This run uses the IHP SG13G2 PDK with a modified .lib file. The gates' delay, capacitance and power values were changed, so the results differ from those of the original IHP SG13G2. The other PDK files (.lef, .gds, wire RC) are unchanged.

### config.mk
export PLATFORM = ihp-sg13g2
export DESIGN_NAME = regfile_param
export DESIGN_NICKNAME = d
export VERILOG_FILES = /design/src/rtl/regfile_param.sv
export SDC_FILE = /design/constraint.sdc
export NUM_CORES = 1
export LEC_CHECK = 0
export BUFFER_PORTS_ARGS = -buffer_cell sg13g2_buf_2
export CORE_MARGIN = 22
export CORE_UTILIZATION = 55
export CTS_CLUSTER_SIZE = 6
export DETAILED_ROUTE_END_ITERATION = 10
export LIB_FILES = /design/modified/sg13g2_stdcell_typ_1p20V_25C.lib
export PLACE_DENSITY = 0.89
export SLEW_MARGIN = 0
export SYNTH_ARGS = -nofsm -noshare
export SYNTH_HDL_FRONTEND = slang
export SYNTH_SLANG_ARGS = --single-unit
### constraint.sdc
create_clock -name ACLK -period 2.8 [get_ports ACLK]
set_input_delay 0.56 -clock ACLK [delete_from_list [all_inputs] [get_ports ACLK]]
set_output_delay 0.56 -clock ACLK [all_outputs]
set_load 0.05 [all_outputs]
### src/rtl/regfile_param.sv
// regfile_param: parametrised register bank between the AXI4-Lite slave
// control logic and the arithmetic datapath. Holds NUM_OPS operand
// registers, RESULT, CTRL, STATUS and LEDS, with byte-strobed writes,
// registered reads and a start/busy/done sequencer with timeout and IRQ.
// Illegal accesses raise o_wr_err / o_rd_err so the AXI side can answer
// with SLVERR.
//
// Word map (index = addr[7:2]):
//   0..NUM_OPS-1  OPk     RW
//   NUM_OPS       RESULT  RO
//   NUM_OPS+1     CTRL    [0] START (W1, self-clear), [1] IRQ_EN, [4+:OP_W] OP
//   NUM_OPS+2     STATUS  [0] BUSY RO, [1] DONE W1C, [2] TIMEOUT W1C
//   NUM_OPS+3     LEDS    RW
module regfile_param #(
  parameter int NUM_OPS     = 2,
  parameter int DATA_W      = 32,
  parameter int OP_W        = 2,
  parameter int LED_W       = 4,
  parameter int TIMEOUT_CYC = 1024
) (
  input  logic                        ACLK,
  input  logic                        ARSTn,
  // write channel
  input  logic                        i_wr_en,
  input  logic [7:0]                  i_addr_wc,
  input  logic [DATA_W-1:0]           i_data_wc,
  input  logic [DATA_W/8-1:0]         i_strb_wc,
  output logic                        o_wr_err,
  // read channel
  input  logic                        i_rd_en,
  input  logic [7:0]                  i_addr_rc,
  output logic [DATA_W-1:0]           o_data_rc,
  output logic                        o_rd_err,
  // datapath interface
  output logic                        o_start,
  output logic [OP_W-1:0]             o_op,
  output logic [NUM_OPS*DATA_W-1:0]   o_operands,
  input  logic                        i_result_valid,
  input  logic [DATA_W-1:0]           i_result,
  // status
  output logic                        o_busy,
  output logic                        o_irq,
  output logic [LED_W-1:0]            o_leds
);

  localparam int STRB_W = DATA_W / 8;
  localparam int CNT_W  = $clog2(TIMEOUT_CYC);

  localparam logic [5:0] IDX_RESULT = 6'(NUM_OPS);
  localparam logic [5:0] IDX_CTRL   = 6'(NUM_OPS + 1);
  localparam logic [5:0] IDX_STATUS = 6'(NUM_OPS + 2);
  localparam logic [5:0] IDX_LEDS   = 6'(NUM_OPS + 3);

  localparam logic [CNT_W-1:0] CNT_LAST = CNT_W'(TIMEOUT_CYC - 1);

  typedef enum logic [1:0] {
    S_IDLE = 2'd0,
    S_BUSY = 2'd1,
    S_DONE = 2'd2
  } state_t;

  // Byte-lane merge: only lanes with their strobe set take the new data.
  function automatic logic [DATA_W-1:0] f_merge(
    input logic [DATA_W-1:0] old_val,
    input logic [DATA_W-1:0] wdata,
    input logic [STRB_W-1:0] strb
  );
    logic [DATA_W-1:0] res;
    res = old_val;
    for (int b = 0; b < STRB_W; b++) begin
      if (strb[b]) res[b*8 +: 8] = wdata[b*8 +: 8];
    end
    return res;
  endfunction

  // ---------------------------------------------------------------------
  // Register state
  // ---------------------------------------------------------------------
  logic [DATA_W-1:0] r_ops [NUM_OPS];
  logic [DATA_W-1:0] r_result;
  logic [DATA_W-1:0] r_leds;
  logic              r_irq_en;
  logic [OP_W-1:0]   r_opcode;
  logic              r_done;
  logic              r_timeout;
  state_t            r_state;
  logic [CNT_W-1:0]  r_cnt;
  logic              r_start;
  logic              r_wr_err;
  logic [DATA_W-1:0] r_data_rc;
  logic              r_rd_err;

  // ---------------------------------------------------------------------
  // Write decode
  // ---------------------------------------------------------------------
  logic [5:0] w_wr_idx;
  logic       w_busy;
  logic       w_is_op;
  logic       w_is_result;
  logic       w_is_ctrl;
  logic       w_is_status;
  logic       w_is_leds;
  logic       w_wr_idx_ok;
  logic       w_lane0;
  logic       w_wr_err;
  logic       w_wr_ok;
  logic       w_start_req;
  logic       w_clr_done;
  logic       w_clr_timeout;
  logic       w_irq_en_upd;
  logic       w_take_result;
  logic       w_hit_timeout;

  assign w_wr_idx    = i_addr_wc[7:2];
  assign w_busy      = (r_state == S_BUSY);
  assign w_is_op     = (w_wr_idx <  IDX_RESULT);
  assign w_is_result = (w_wr_idx == IDX_RESULT);
  assign w_is_ctrl   = (w_wr_idx == IDX_CTRL);
  assign w_is_status = (w_wr_idx == IDX_STATUS);
  assign w_is_leds   = (w_wr_idx == IDX_LEDS);
  assign w_wr_idx_ok = (w_wr_idx <= IDX_LEDS);

  // START, IRQ_EN, OP, DONE and TIMEOUT all live in byte lane 0.
  assign w_lane0 = i_strb_wc[0];

  // Any CTRL write during BUSY is flagged: it may touch OP or START, both
  // of which are locked while the datapath is working.
  assign w_wr_err = i_wr_en & ( ~w_wr_idx_ok
                              | w_is_result
                              | (w_is_status & w_lane0 & i_data_wc[0])
                              | (w_is_op & w_busy)
                              | (w_is_ctrl & w_busy));

  assign w_wr_ok       = i_wr_en & ~w_wr_err;
  assign w_start_req   = w_wr_ok & w_is_ctrl   & w_lane0 & i_data_wc[0];
  assign w_clr_done    = w_wr_ok & w_is_status & w_lane0 & i_data_wc[1];
  assign w_clr_timeout = w_wr_ok & w_is_status & w_lane0 & i_data_wc[2];

  // IRQ_EN stays writable during BUSY even though the write is flagged.
  assign w_irq_en_upd  = i_wr_en & w_is_ctrl & w_lane0;

  // A result arriving in the timeout cycle wins over the timeout.
  assign w_take_result = w_busy & i_result_valid;
  assign w_hit_timeout = w_busy & ~i_result_valid & (r_cnt == CNT_LAST);

  // Sequencer: IDLE/DONE -> BUSY on START, BUSY -> DONE on result or timeout.
  always_ff @(posedge ACLK or negedge ARSTn) begin
    if (!ARSTn) begin
      r_state   <= S_IDLE;
      r_cnt     <= '0;
      r_start   <= 1'b0;
      r_done    <= 1'b0;
      r_timeout <= 1'b0;
      r_result  <= '0;
    end else begin
      r_start <= 1'b0;
      if (w_clr_timeout && !w_busy) r_timeout <= 1'b0;
      case (r_state)
        S_IDLE: begin
          if (w_start_req) begin
            r_state   <= S_BUSY;
            r_start   <= 1'b1;
            r_cnt     <= '0;
            r_done    <= 1'b0;
            r_timeout <= 1'b0;
          end
        end
        S_BUSY: begin
          // Setting DONE here takes priority over a W1C in the same cycle,
          // because the clear is only honoured in the DONE state.
          if (w_take_result) begin
            r_state  <= S_DONE;
            r_result <= i_result;
            r_done   <= 1'b1;
          end else if (w_hit_timeout) begin
            r_state   <= S_DONE;
            r_done    <= 1'b1;
            r_timeout <= 1'b1;
          end else begin
            r_cnt <= r_cnt + 1'b1;
          end
        end
        S_DONE: begin
          if (w_start_req) begin
            r_state   <= S_BUSY;
            r_start   <= 1'b1;
            r_cnt     <= '0;
            r_done    <= 1'b0;
            r_timeout <= 1'b0;
          end else if (w_clr_done) begin
            r_state <= S_IDLE;
            r_done  <= 1'b0;
          end
        end
        default: begin
          r_state <= S_IDLE;
        end
      endcase
    end
  end

  // Software-writable registers: operands, LEDS, CTRL fields, error pulse.
  always_ff @(posedge ACLK or negedge ARSTn) begin
    if (!ARSTn) begin
      for (int k = 0; k < NUM_OPS; k++) r_ops[k] <= '0;
      r_leds   <= '0;
      r_irq_en <= 1'b0;
      r_opcode <= '0;
      r_wr_err <= 1'b0;
    end else begin
      r_wr_err <= w_wr_err;
      for (int k = 0; k < NUM_OPS; k++) begin
        if (w_wr_ok && (w_wr_idx == 6'(k))) begin
          r_ops[k] <= f_merge(r_ops[k], i_data_wc, i_strb_wc);
        end
      end
      if (w_wr_ok && w_is_leds) begin
        r_leds <= f_merge(r_leds, i_data_wc, i_strb_wc);
      end
      if (w_irq_en_upd) begin
        r_irq_en <= i_data_wc[1];
      end
      if (w_wr_ok && w_is_ctrl && w_lane0) begin
        r_opcode <= i_data_wc[4 +: OP_W];
      end
    end
  end

  // ---------------------------------------------------------------------
  // Read path
  // ---------------------------------------------------------------------
  logic [5:0]        w_rd_idx;
  logic [DATA_W-1:0] w_rd_data;
  logic              w_rd_idx_ok;

  assign w_rd_idx    = i_addr_rc[7:2];
  assign w_rd_idx_ok = (w_rd_idx <= IDX_LEDS);

  // Read mux; invalid indices return 0.
  always_comb begin
    w_rd_data = '0;
    for (int k = 0; k < NUM_OPS; k++) begin
      if (w_rd_idx == 6'(k)) w_rd_data = r_ops[k];
    end
    if (w_rd_idx == IDX_RESULT) begin
      w_rd_data = r_result;
    end else if (w_rd_idx == IDX_CTRL) begin
      w_rd_data[1]         = r_irq_en;
      w_rd_data[4 +: OP_W] = r_opcode;
    end else if (w_rd_idx == IDX_STATUS) begin
      w_rd_data[0] = w_busy;
      w_rd_data[1] = r_done;
      w_rd_data[2] = r_timeout;
    end else if (w_rd_idx == IDX_LEDS) begin
      w_rd_data = r_leds;
    end
  end

  // Registered read response; data holds between reads, the error flag
  // is a pulse that accompanies the response cycle only.
  always_ff @(posedge ACLK or negedge ARSTn) begin
    if (!ARSTn) begin
      r_data_rc <= '0;
      r_rd_err  <= 1'b0;
    end else begin
      r_rd_err <= i_rd_en & ~w_rd_idx_ok;
      if (i_rd_en) r_data_rc <= w_rd_data;
    end
  end

  // ---------------------------------------------------------------------
  // Outputs
  // ---------------------------------------------------------------------
  for (genvar k = 0; k < NUM_OPS; k++) begin : g_operands
    assign o_operands[k*DATA_W +: DATA_W] = r_ops[k];
  end

  assign o_wr_err  = r_wr_err;
  assign o_data_rc = r_data_rc;
  assign o_rd_err  = r_rd_err;
  assign o_start   = r_start;
  assign o_op      = r_opcode;
  assign o_busy    = w_busy;
  assign o_irq     = r_irq_en & r_done;
  assign o_leds    = r_leds[LED_W-1:0];

  // Byte-offset address bits are architecturally ignored.
  logic w_unused_addr;
  assign w_unused_addr = ^{i_addr_wc[1:0], i_addr_rc[1:0]};

endmodule

### ihp-sg13g2_excerpts/config.mk
# Some lines of ihp-sg13g2/config.mk
# A value set with ?= is a default, which the design's own settings replace.
export DONT_USE_CELLS += \
sg13g2_lgcp_1 \
sg13g2_sighold \
sg13g2_slgcp_1 \
sg13g2_dfrbp_2
export MIN_ROUTING_LAYER    ?= Metal2
export MAX_ROUTING_LAYER    ?= Metal5
### ihp-sg13g2_excerpts/tech.lef
# Some lines of ihp-sg13g2/lef/sg13g2_tech.lef
LAYER Metal1
  TYPE ROUTING ;
  DIRECTION HORIZONTAL ;
  PITCH 0.42 ;
  WIDTH 0.16 ;
END Metal1
LAYER Metal2
  TYPE ROUTING ;
  DIRECTION VERTICAL ;
  PITCH 0.48 ;
  WIDTH 0.20 ;
END Metal2
LAYER Metal3
  TYPE ROUTING ;
  DIRECTION HORIZONTAL ;
  PITCH 0.42 ;
  WIDTH 0.20 ;
END Metal3
LAYER Metal4
  TYPE ROUTING ;
  DIRECTION VERTICAL ;
  PITCH 0.48 ;
  WIDTH 0.20 ;
END Metal4
LAYER Metal5
  TYPE ROUTING ;
  DIRECTION HORIZONTAL ;
  PITCH 0.42 ;
  WIDTH 0.20 ;
END Metal5
# Some lines of ihp-sg13g2/lef/sg13g2_stdcell.lef
SITE CoreSite
  CLASS CORE ;
  SIZE 0.48 BY 3.78 ;
END CoreSite
### ihp-sg13g2_excerpts/setRC.tcl
# Some lines of ihp-sg13g2/setRC.tcl
# Resistance in kohm and capacitance in pF, per um of wire. Final timing uses extracted values instead.
set_layer_rc -layer Metal2 -resistance 2.53519E-03 -capacitance 1.69121E-04
set_layer_rc -layer Metal3 -resistance 1.54329E-03 -capacitance 1.82832E-04
set_layer_rc -layer Metal4 -resistance 6.31424E-04 -capacitance 1.66454E-04
set_layer_rc -layer Metal5 -resistance 6.84051E-04 -capacitance 8.57431E-05
set_wire_rc -signal -resistance 2.07259E-03 -capacitance 1.73072E-04
set_wire_rc -clock -resistance 2.48603E-03 -capacitance 1.44812E-04
### ihp-sg13g2_excerpts/modified/cells.lib
/* Modified .lib (not the original IHP SG13G2 values) */
/* Excerpt of the modified library that the flow read. It holds, for a selection of cell families,
   the type with the most instances after synthesis. It also covers part of the worst setup path
   after synthesis. Some of that path's arcs have their delay table, with only the index points near
   the path's slews and loads. Where several tables fit an arc's edges, the slowest sets its delay;
   tables that set no delay on this path are left out. Further tables are examples, with their first
   few index points only. Everything else is left out. */
/* /design/modified/sg13g2_stdcell_typ_1p20V_25C.lib (modified) */
library (sg13g2_stdcell_typ_1p20V_25C) {
  delay_model : table_lookup;
  capacitive_load_unit (1,pf);
  leakage_power_unit : "1pW";
  time_unit : "1ns";
  voltage_unit : "1V";
  input_threshold_pct_fall : 50;
  input_threshold_pct_rise : 50;
  nom_voltage : 1.2;
  output_threshold_pct_fall : 50;
  output_threshold_pct_rise : 50;
  slew_lower_threshold_pct_fall : 20;
  slew_lower_threshold_pct_rise : 20;
  slew_upper_threshold_pct_fall : 80;
  slew_upper_threshold_pct_rise : 80;
  power_lut_template (POWER_7x7ds1) {
    variable_1 : input_transition_time;
    variable_2 : total_output_net_capacitance;
  }
  lu_table_template (TIMING_DELAY_7x7ds1) {
    variable_1 : input_net_transition;
    variable_2 : total_output_net_capacitance;
  }
  power_lut_template (passive_POWER_7x1ds1) {
    variable_1 : input_transition_time;
  }
  cell (sg13g2_a21oi_1) {
    area : 9.072;
    cell_leakage_power : 89.2921;
    pin (Y) {
      direction : "output";
      function : "!((A1*A2)+B1)";
      max_capacitance : 0.3;
      internal_power () {
        related_pin : "B1";
        rise_power (POWER_7x7ds1) {
          index_1 ("0.0186, 0.0966, 0.174");
          index_2 ("0.001, 0.0234");
          values ( \
            "0.00218273, 0.00261823", \
            "0.00212488, 0.00237601", \
            "0.00227476, 0.0023015" \
          );
        }
      }
    }
    pin (A1) {
      direction : "input";
      capacitance : 0.00304406;
    }
    pin (A2) {
      direction : "input";
      capacitance : 0.00307998;
    }
    pin (B1) {
      direction : "input";
      capacitance : 0.00290707;
    }
  }
  cell (sg13g2_a22oi_1) {
    area : 10.8486;
    pin (Y) {
      direction : "output";
      function : "!((A1*A2)+(B1*B2))";
      max_capacitance : 0.3;
      timing () {
        related_pin : "A2";
        timing_sense : negative_unate;
        timing_type : combinational;
        when : "(A1 * B1)";
        cell_fall (TIMING_DELAY_7x7ds1) {
          index_1 ("0.0186, 0.0966, 0.174");
          index_2 ("0.001, 0.0234");
          values ( \
            "0.0996675, 0.295305", \
            "0.161856, 0.372209", \
            "0.204165, 0.439489" \
          );
        }
      }
    }
    pin (A1) {
      direction : "input";
      capacitance : 0.00313465;
    }
    pin (A2) {
      direction : "input";
      capacitance : 0.00312665;
    }
    pin (B1) {
      direction : "input";
      capacitance : 0.00306825;
    }
    pin (B2) {
      direction : "input";
      capacitance : 0.00304554;
    }
  }
  cell (sg13g2_and2_1) {
    area : 9.072;
    cell_leakage_power : 81.1899;
    pin (X) {
      direction : "output";
      function : "(A*B)";
      max_capacitance : 0.3;
    }
    pin (A) {
      direction : "input";
      capacitance : 0.00254256;
    }
    pin (B) {
      direction : "input";
      capacitance : 0.00253612;
    }
  }
  cell (sg13g2_and3_1) {
    area : 12.7008;
    pin (X) {
      direction : "output";
      function : "(A*B*C)";
      max_capacitance : 0.3;
      timing () {
        related_pin : "C";
        timing_sense : positive_unate;
        timing_type : combinational;
        cell_rise (TIMING_DELAY_7x7ds1) {
          index_1 ("0.3294, 0.6408");
          index_2 ("0.001, 0.0234");
          values ( \
            "0.328374, 0.471588", \
            "0.409724, 0.564118" \
          );
        }
      }
    }
    pin (A) {
      direction : "input";
      capacitance : 0.00253572;
    }
    pin (B) {
      direction : "input";
      capacitance : 0.00251441;
    }
    pin (C) {
      direction : "input";
      capacitance : 0.00252248;
    }
  }
  cell (sg13g2_buf_1) {
    area : 7.2576;
    cell_leakage_power : 57.3648;
    pin (X) {
      direction : "output";
      function : "A";
      max_capacitance : 0.3;
    }
    pin (A) {
      direction : "input";
      capacitance : 0.002535;
    }
  }
  cell (sg13g2_buf_16) {
    area : 45.36;
    pin (X) {
      direction : "output";
      function : "A";
      max_capacitance : 4.8;
      timing () {
        related_pin : "A";
        timing_sense : positive_unate;
        timing_type : combinational;
        cell_rise (TIMING_DELAY_7x7ds1) {
          index_1 ("0.0186, 0.0966");
          index_2 ("0.001, 0.3744");
          values ( \
            "0.0889917, 0.206608", \
            "0.14884, 0.268354" \
          );
        }
      }
    }
    pin (A) {
      direction : "input";
      capacitance : 0.0190959;
    }
  }
  cell (sg13g2_dfrbpq_1) {
    area : 48.9888;
    cell_leakage_power : 342.046;
    pin (Q) {
      direction : "output";
      function : "IQ";
      max_capacitance : 0.3;
      timing () {
        related_pin : "CLK";
        timing_sense : non_unate;
        timing_type : rising_edge;
        cell_rise (TIMING_DELAY_7x7ds1) {
          index_1 ("0.0186, 0.0966");
          index_2 ("0.001, 0.0234, 0.039");
          values ( \
            "0.229779, 0.325687, 0.389362", \
            "0.285008, 0.381762, 0.445607" \
          );
        }
      }
    }
    pin (CLK) {
      direction : "input";
      capacitance : 0.00299125;
      internal_power () {
        rise_power (passive_POWER_7x1ds1) {
          index_1 ("0.0186, 0.0966");
          values ( \
            "0.00618621, 0.00596988" \
          );
        }
      }
    }
    pin (D) {
      direction : "input";
      capacitance : 0.00153319;
    }
    pin (RESET_B) {
      direction : "input";
      capacitance : 0.00549359;
    }
    ff (IQ,IQN) {
      clear : "RESET_B'";
      clocked_on : "CLK";
      next_state : "D";
    }
  }
  cell (sg13g2_inv_1) {
    area : 5.4432;
    cell_leakage_power : 37.1719;
    pin (Y) {
      direction : "output";
      function : "!(A)";
      max_capacitance : 0.3;
      timing () {
        related_pin : "A";
        timing_sense : negative_unate;
        timing_type : combinational;
        cell_rise (TIMING_DELAY_7x7ds1) {
          index_1 ("0.0186, 0.0966, 0.174");
          index_2 ("0.001, 0.0234");
          values ( \
            "0.041335, 0.170643", \
            "0.0800651, 0.256032", \
            "0.0994132, 0.32367" \
          );
        }
      }
    }
    pin (A) {
      direction : "input";
      capacitance : 0.00246601;
    }
  }
  cell (sg13g2_mux2_1) {
    area : 18.144;
    cell_leakage_power : 182.291;
    pin (X) {
      direction : "output";
      function : "(!S*A0)+(S*A1)";
      max_capacitance : 0.3;
      timing () {
        related_pin : "A1";
        timing_sense : positive_unate;
        timing_type : combinational;
        cell_rise (TIMING_DELAY_7x7ds1) {
          index_1 ("0.0966, 0.174");
          index_2 ("0.001, 0.0234");
          values ( \
            "0.202003, 0.343453", \
            "0.243698, 0.389922" \
          );
        }
      }
      internal_power () {
        related_pin : "S";
        rise_power (POWER_7x7ds1) {
          index_1 ("0.0186, 0.0966, 0.174");
          index_2 ("0.001, 0.0234, 0.039");
          values ( \
            "0.00544606, 0.00567442, 0.00569092", \
            "0.00539126, 0.00560804, 0.00564308", \
            "0.00537254, 0.00554684, 0.0055838" \
          );
        }
      }
    }
    pin (A0) {
      direction : "input";
      capacitance : 0.00311422;
    }
    pin (A1) {
      direction : "input";
      capacitance : 0.00323076;
    }
    pin (S) {
      direction : "input";
      capacitance : 0.00565635;
    }
  }
  cell (sg13g2_nand2_1) {
    area : 7.2576;
    cell_leakage_power : 57.6844;
    pin (Y) {
      direction : "output";
      function : "!(A*B)";
      max_capacitance : 0.3;
      timing () {
        related_pin : "A";
        timing_sense : negative_unate;
        timing_type : combinational;
        cell_rise (TIMING_DELAY_7x7ds1) {
          index_1 ("0.0186, 0.0966, 0.174");
          index_2 ("0.001, 0.0234");
          values ( \
            "0.0327139, 0.125079", \
            "0.0629361, 0.186499", \
            "0.0780182, 0.235164" \
          );
        }
      }
    }
    pin (A) {
      direction : "input";
      capacitance : 0.00357855;
    }
    pin (B) {
      direction : "input";
      capacitance : 0.00369287;
    }
  }
  cell (sg13g2_nor2b_1) {
    area : 9.072;
    cell_leakage_power : 58.6161;
    pin (Y) {
      direction : "output";
      function : "!(A+!B_N)";
      max_capacitance : 0.3;
    }
    pin (A) {
      direction : "input";
      capacitance : 0.00266037;
    }
    pin (B_N) {
      direction : "input";
      capacitance : 0.002062;
    }
  }
  cell (sg13g2_nor4_2) {
    area : 21.7728;
    pin (Y) {
      direction : "output";
      function : "!(A+B+C+D)";
      max_capacitance : 0.6;
      timing () {
        related_pin : "B";
        timing_sense : negative_unate;
        timing_type : combinational;
        cell_rise (TIMING_DELAY_7x7ds1) {
          index_1 ("0.0186, 0.0966, 0.174");
          index_2 ("0.001, 0.0468, 0.078");
          values ( \
            "0.188332, 0.67474, 1.00133", \
            "0.233236, 0.721997, 1.04924", \
            "0.262463, 0.759581, 1.08752" \
          );
        }
      }
    }
    pin (A) {
      direction : "input";
      capacitance : 0.00524058;
    }
    pin (B) {
      direction : "input";
      capacitance : 0.00520262;
    }
    pin (C) {
      direction : "input";
      capacitance : 0.00516157;
    }
    pin (D) {
      direction : "input";
      capacitance : 0.00503591;
    }
  }
  cell (sg13g2_o21ai_1) {
    area : 9.072;
    cell_leakage_power : 55.7216;
    pin (Y) {
      direction : "output";
      function : "!((A1+A2)*B1)";
      max_capacitance : 0.3;
      timing () {
        related_pin : "B1";
        timing_sense : negative_unate;
        timing_type : combinational;
        when : "(!A1 * A2)";
        cell_rise (TIMING_DELAY_7x7ds1) {
          index_1 ("0.0966, 0.174, 0.3294");
          index_2 ("0.001, 0.0234");
          values ( \
            "0.0744881, 0.219411", \
            "0.0931433, 0.27334", \
            "0.119583, 0.359948" \
          );
        }
      }
    }
    pin (A1) {
      direction : "input";
      capacitance : 0.00438302;
    }
    pin (A2) {
      direction : "input";
      capacitance : 0.00434278;
    }
    pin (B1) {
      direction : "input";
      capacitance : 0.00417252;
    }
  }
  cell (sg13g2_or3_1) {
    area : 12.7008;
    cell_leakage_power : 70.7153;
    pin (X) {
      direction : "output";
      function : "(A+B+C)";
      max_capacitance : 0.3;
      timing () {
        related_pin : "A";
        timing_sense : positive_unate;
        timing_type : combinational;
        cell_rise (TIMING_DELAY_7x7ds1) {
          index_1 ("0.0186, 0.0966");
          index_2 ("0.001, 0.0234");
          values ( \
            "0.108455, 0.222091", \
            "0.177143, 0.291441" \
          );
        }
      }
    }
    pin (A) {
      direction : "input";
      capacitance : 0.00262017;
    }
    pin (B) {
      direction : "input";
      capacitance : 0.00255291;
    }
    pin (C) {
      direction : "input";
      capacitance : 0.00242711;
    }
  }
}
(results with the modified .lib)
# Use of the excerpt's cells after synthesis

Instances and area:

| library cell                  | number | area of all instances (um^2) |
|---|---|---|
| dfrbpq_1                      | 180    | 8818.0 |
| mux2_1                        | 161    | 2921.2 |
| a21oi_1                       | 45     | 408.2 |
| o21ai_1                       | 42     | 381.0 |
| a22oi_1                       | 29     | 314.6 |
| nor2b_1                       | 29     | 263.1 |
| buf_1                         | 20     | 145.2 |
| and2_1                        | 15     | 136.1 |
| nand2_1                       | 15     | 108.9 |
| inv_1                         | 10     | 54.4 |
| nor4_2                        | 4      | 87.1 |
| and3_1                        | 4      | 50.8 |
| or3_1                         | 4      | 50.8 |
| buf_16                        | 3      | 136.1 |
| types not in the excerpt (20) | 102    | 1244.7 |
| all cells                     | 663    | 15120.1 |

# Cell delays on the worst setup path before layout

Ideal clock, no wire load.

Path kind: in2reg
Arrival at the input port: 0.5600 ns

Arc by arc:

| library cell | arc     | transitions  | input slew (ns) | load (pF) | arc delay (ns) | arrival at the output (ns) |
|---|---|---|---|---|---|---|
| buf_16       | A to X  | fall to fall | 0.0000          | 0.0318    | 0.0950         | 0.6550 |
| nor4_2       | B to Y  | fall to rise | 0.0339          | 0.0211    | 0.4112         | 1.0662 |
| and3_1       | C to X  | rise to rise | 0.4168          | 0.0098    | 0.4084         | 1.4746 |
| buf_8        | A to X  | rise to rise | 0.1142          | 0.0643    | 0.1981         | 1.6726 |
| buf_16       | A to X  | rise to rise | 0.0770          | 0.0318    | 0.1436         | 1.8162 |
| a22oi_1      | A2 to Y | rise to fall | 0.0391          | 0.0041    | 0.1432         | 1.9594 |
| o21ai_1      | B1 to Y | fall to rise | 0.1199          | 0.0033    | 0.0959         | 2.0554 |
| mux2_1       | A1 to X | rise to rise | 0.1389          | 0.0015    | 0.2282         | 2.2835 |

Arrival: 2.2835 ns
Required time: 2.6106 ns
Path slack: 0.3271 ns

(results with the modified .lib)
==> out/results.txt <==
status -> finished with violations
failing checks -> fanout limit
vias in the first global route -> 6441
largest net degree at the start of global routing -> 17
post-synth net total -> 752
Tot GR Track Use -> 0.1013
HP Class -> input port to register
dominant synthesized flop cell -> dfrbpq_1
Final Hold Vio Count -> 0
Synth Area per Inst -> 22.81 um^2
placer congestion estimate -> 0.5674
reg2reg setup slack -> 0.34 ns
Root Driver -> buf_8
n_diodes -> 0
RSZ-0062 raised after global routing -> no
Worst-path clk slew -> 0.05 ns
CTS tree -> built
Routed WL -> 33360 um
worst skew pair latency -> 0.68 ns
Final ANT Viol Nets -> 0
Fin Clk Skew -> 0.01215 ns
post-place instance area -> 17000 um^2
Die ar. -> 44020 um^2
CP max FO -> 7
GRT Residual Overflow -> 0
fin util -> 0.6917
max-fanout violation count -> 1
Worst R2R Start -> r_state[1]
sequential share of the synthesized area -> 0.5832
Rel. slew slack -> 0.8073
hold slack -> 0.2183 ns
core outline area -> 26920 um^2
most used cell along the critical path -> buf_1
tap cells -> 0
Die X -> 209.8 um
Final Cell Area -> 18620 um^2
vias per inst -> 6.407
Min-Delay Endpoint -> r_result[31]
nets@finish -> 1048
Inserted Clock Buffers -> 49
minimum clock period -> 2.462 ns
final setup fails -> 0
Slew Limit Fails -> 0
via count -> 6208
antenna violations before repair -> 0
cell leakage power -> 0.3852 uW
# rows -> 43
Gate Count Post-Synth -> 663
fraction of layout cells with a size suffix above 1 -> 0.2962
Cell Pwr Density -> 244.3 nW/um^2
peak supply drop -> 6.685 mV
Critical Path Start Type -> register
Critical Path AT -> 2.95 ns
maximum clock frequency -> 406.2 MHz
R2R Path End -> o_operands[37]
post-synth cell types -> 34
# IOs -> 196
placed cells -> 908
Worst Max-Slew Pin Slew -> 0.4831 ns
drt drc -> 0
hpwl dp -> 26190 um
area leader, netlist -> dfrbpq_1
initial core utilization -> 0.5618
final std cells w/o fill -> 969
Die Ht -> 209.8 um
Hold Startpoint -> i_result[31]
Hold-fix buffers, CTS -> 0
post-CTS sizing -> 0
Final period util -> 0.8792
setup bufs post-CTS -> 0
Max-Cap Viols -> 0
#FFs+latches synth -> 180
first-pass GRT wire length -> 49850 um
slowest CP cell -> buf_1
cells along the critical path -> nand2b_1, inv_8, nor4_2, buf_1, nand4_1, buf_1, mux2_1
Avg WL per Cell -> 34.43 um
CP endpoint kind -> register
Port Buffer Count -> 191
FF-to-FF path depth -> 7
worst path bufs/invs -> 3
post-synth top area share -> 0.5832
clk sinks -> 180
Crit path required time -> 3.29 ns
synth-to-layout area growth -> 23.12%
DRT Pass-1 Iters -> 4
CTS H-tree lvls -> 5
1st-iter DRT viols -> 355
crit path from -> r_state[1]
commonest cells after routing, fill and taps aside -> buf_2 (218), dfrbpq_1 (180), mux2_1 (161)
Worst Hold Depth -> 2
mapped cell area -> 15120 um^2
CP max stage delay -> 0.37 ns
Crit Path Category -> register to register
Max clock buf depth -> 3
Syn. warnings -> 1
most common cell after layout, fill and taps aside -> buf_2
family with the most delay on the worst path -> simple AND/OR/NAND/NOR gates
TNS Setup -> 0 ns
Area contributors post-synth -> dfrbpq_1 (58%), mux2_1 (19%), a21oi_1 (2.7%), o21ai_1 (2.5%), buf_8 (2.5%)
[cells by family (layout without fill, tap and decap cells)]
group           after synthesis  after routing  synth area share
mux                         162            162            0.1945
buf+inv                      63            369           0.05748
simple gates                135            135           0.08520
compound gates              123            123           0.07961
flops                       180            180            0.5832
[cells in the mapped netlist (5+ instances only)]
| library cell | instances |
|---|---|
| nand2_1 | 15 |
| nand4_1 | 9 |
| buf_1 | 20 |
| o21ai_1 | 42 |
| nor2_1 | 19 |
| a22oi_1 | 29 |
| and2_1 | 15 |
| buf_2 | 8 |
| nor3_1 | 11 |
| a221oi_1 | 5 |
| nand3_1 | 11 |
| mux2_1 | 161 |
| dfrbpq_1 | 180 |
| inv_1 | 10 |
| buf_8 | 16 |
| nor2b_1 | 29 |
| a21oi_1 | 45 |
[how the worst max path moves through the flow]
stage | endpoint | slack, ns | cells after the start
detailed placement | o_data_rc[30] | -0.04 | 8
global route | o_operands[36] | 0.17 | 7
global placement | o_data_rc[29] | 0.05 | 8
finish | o_operands[37] | 0.34 | 7
CTS | o_operands[33] | 0.34 | 7
floorplan | o_data_rc[3] | 0.33 | 8
[metrics by stage]
step,worst slack [ns],power [uW]
final,0.3382,4548
after global routing,0.1749,4717
after CTS,0.3425,4567
after detailed placement,-0.04424,2539
after global placement,0.05394,2523
after floorplan,0.3271,2354
[routing by layer]
layer	vias to the layer above	track usage	routed length (um)
Metal1	3134	-	-
Metal2	2856	0.2699	18260
Metal3	218	0.1459	13630
Metal4	0	0.004515	1474
Metal5	-	0	0
[where the power goes]
group | switching [uW] | total (uW) | internal (uW)
combinational | 306 | 422 | 116
sequential | 63.6 | 2090 | 2030
clock | 865 | 2030 | 1170
total | 1230 | 4550 | 3310
[flip-flops by register name (all words and copies together), names as in the netlist, 2 cells and up]
| register | cells |
|---|---|
| o_op | 2 |
| r_leds | 32 |
| r_result | 32 |
| r_state | 2 |
| o_operands | 64 |
| o_data_rc | 32 |
| r_cnt | 10 |
[final cells by class]
class / instances / area, um^2
Sequential cell: 180 / 8818
Fill cell: 1081 / 8299
Multi-Input combinational cell: 420 / 5434
Timing Repair Buffer: 296 / 2673
Clock buffer: 61 / 1613
Inverter: 12 / 79.83
Power figures use the tool's default switching activity.
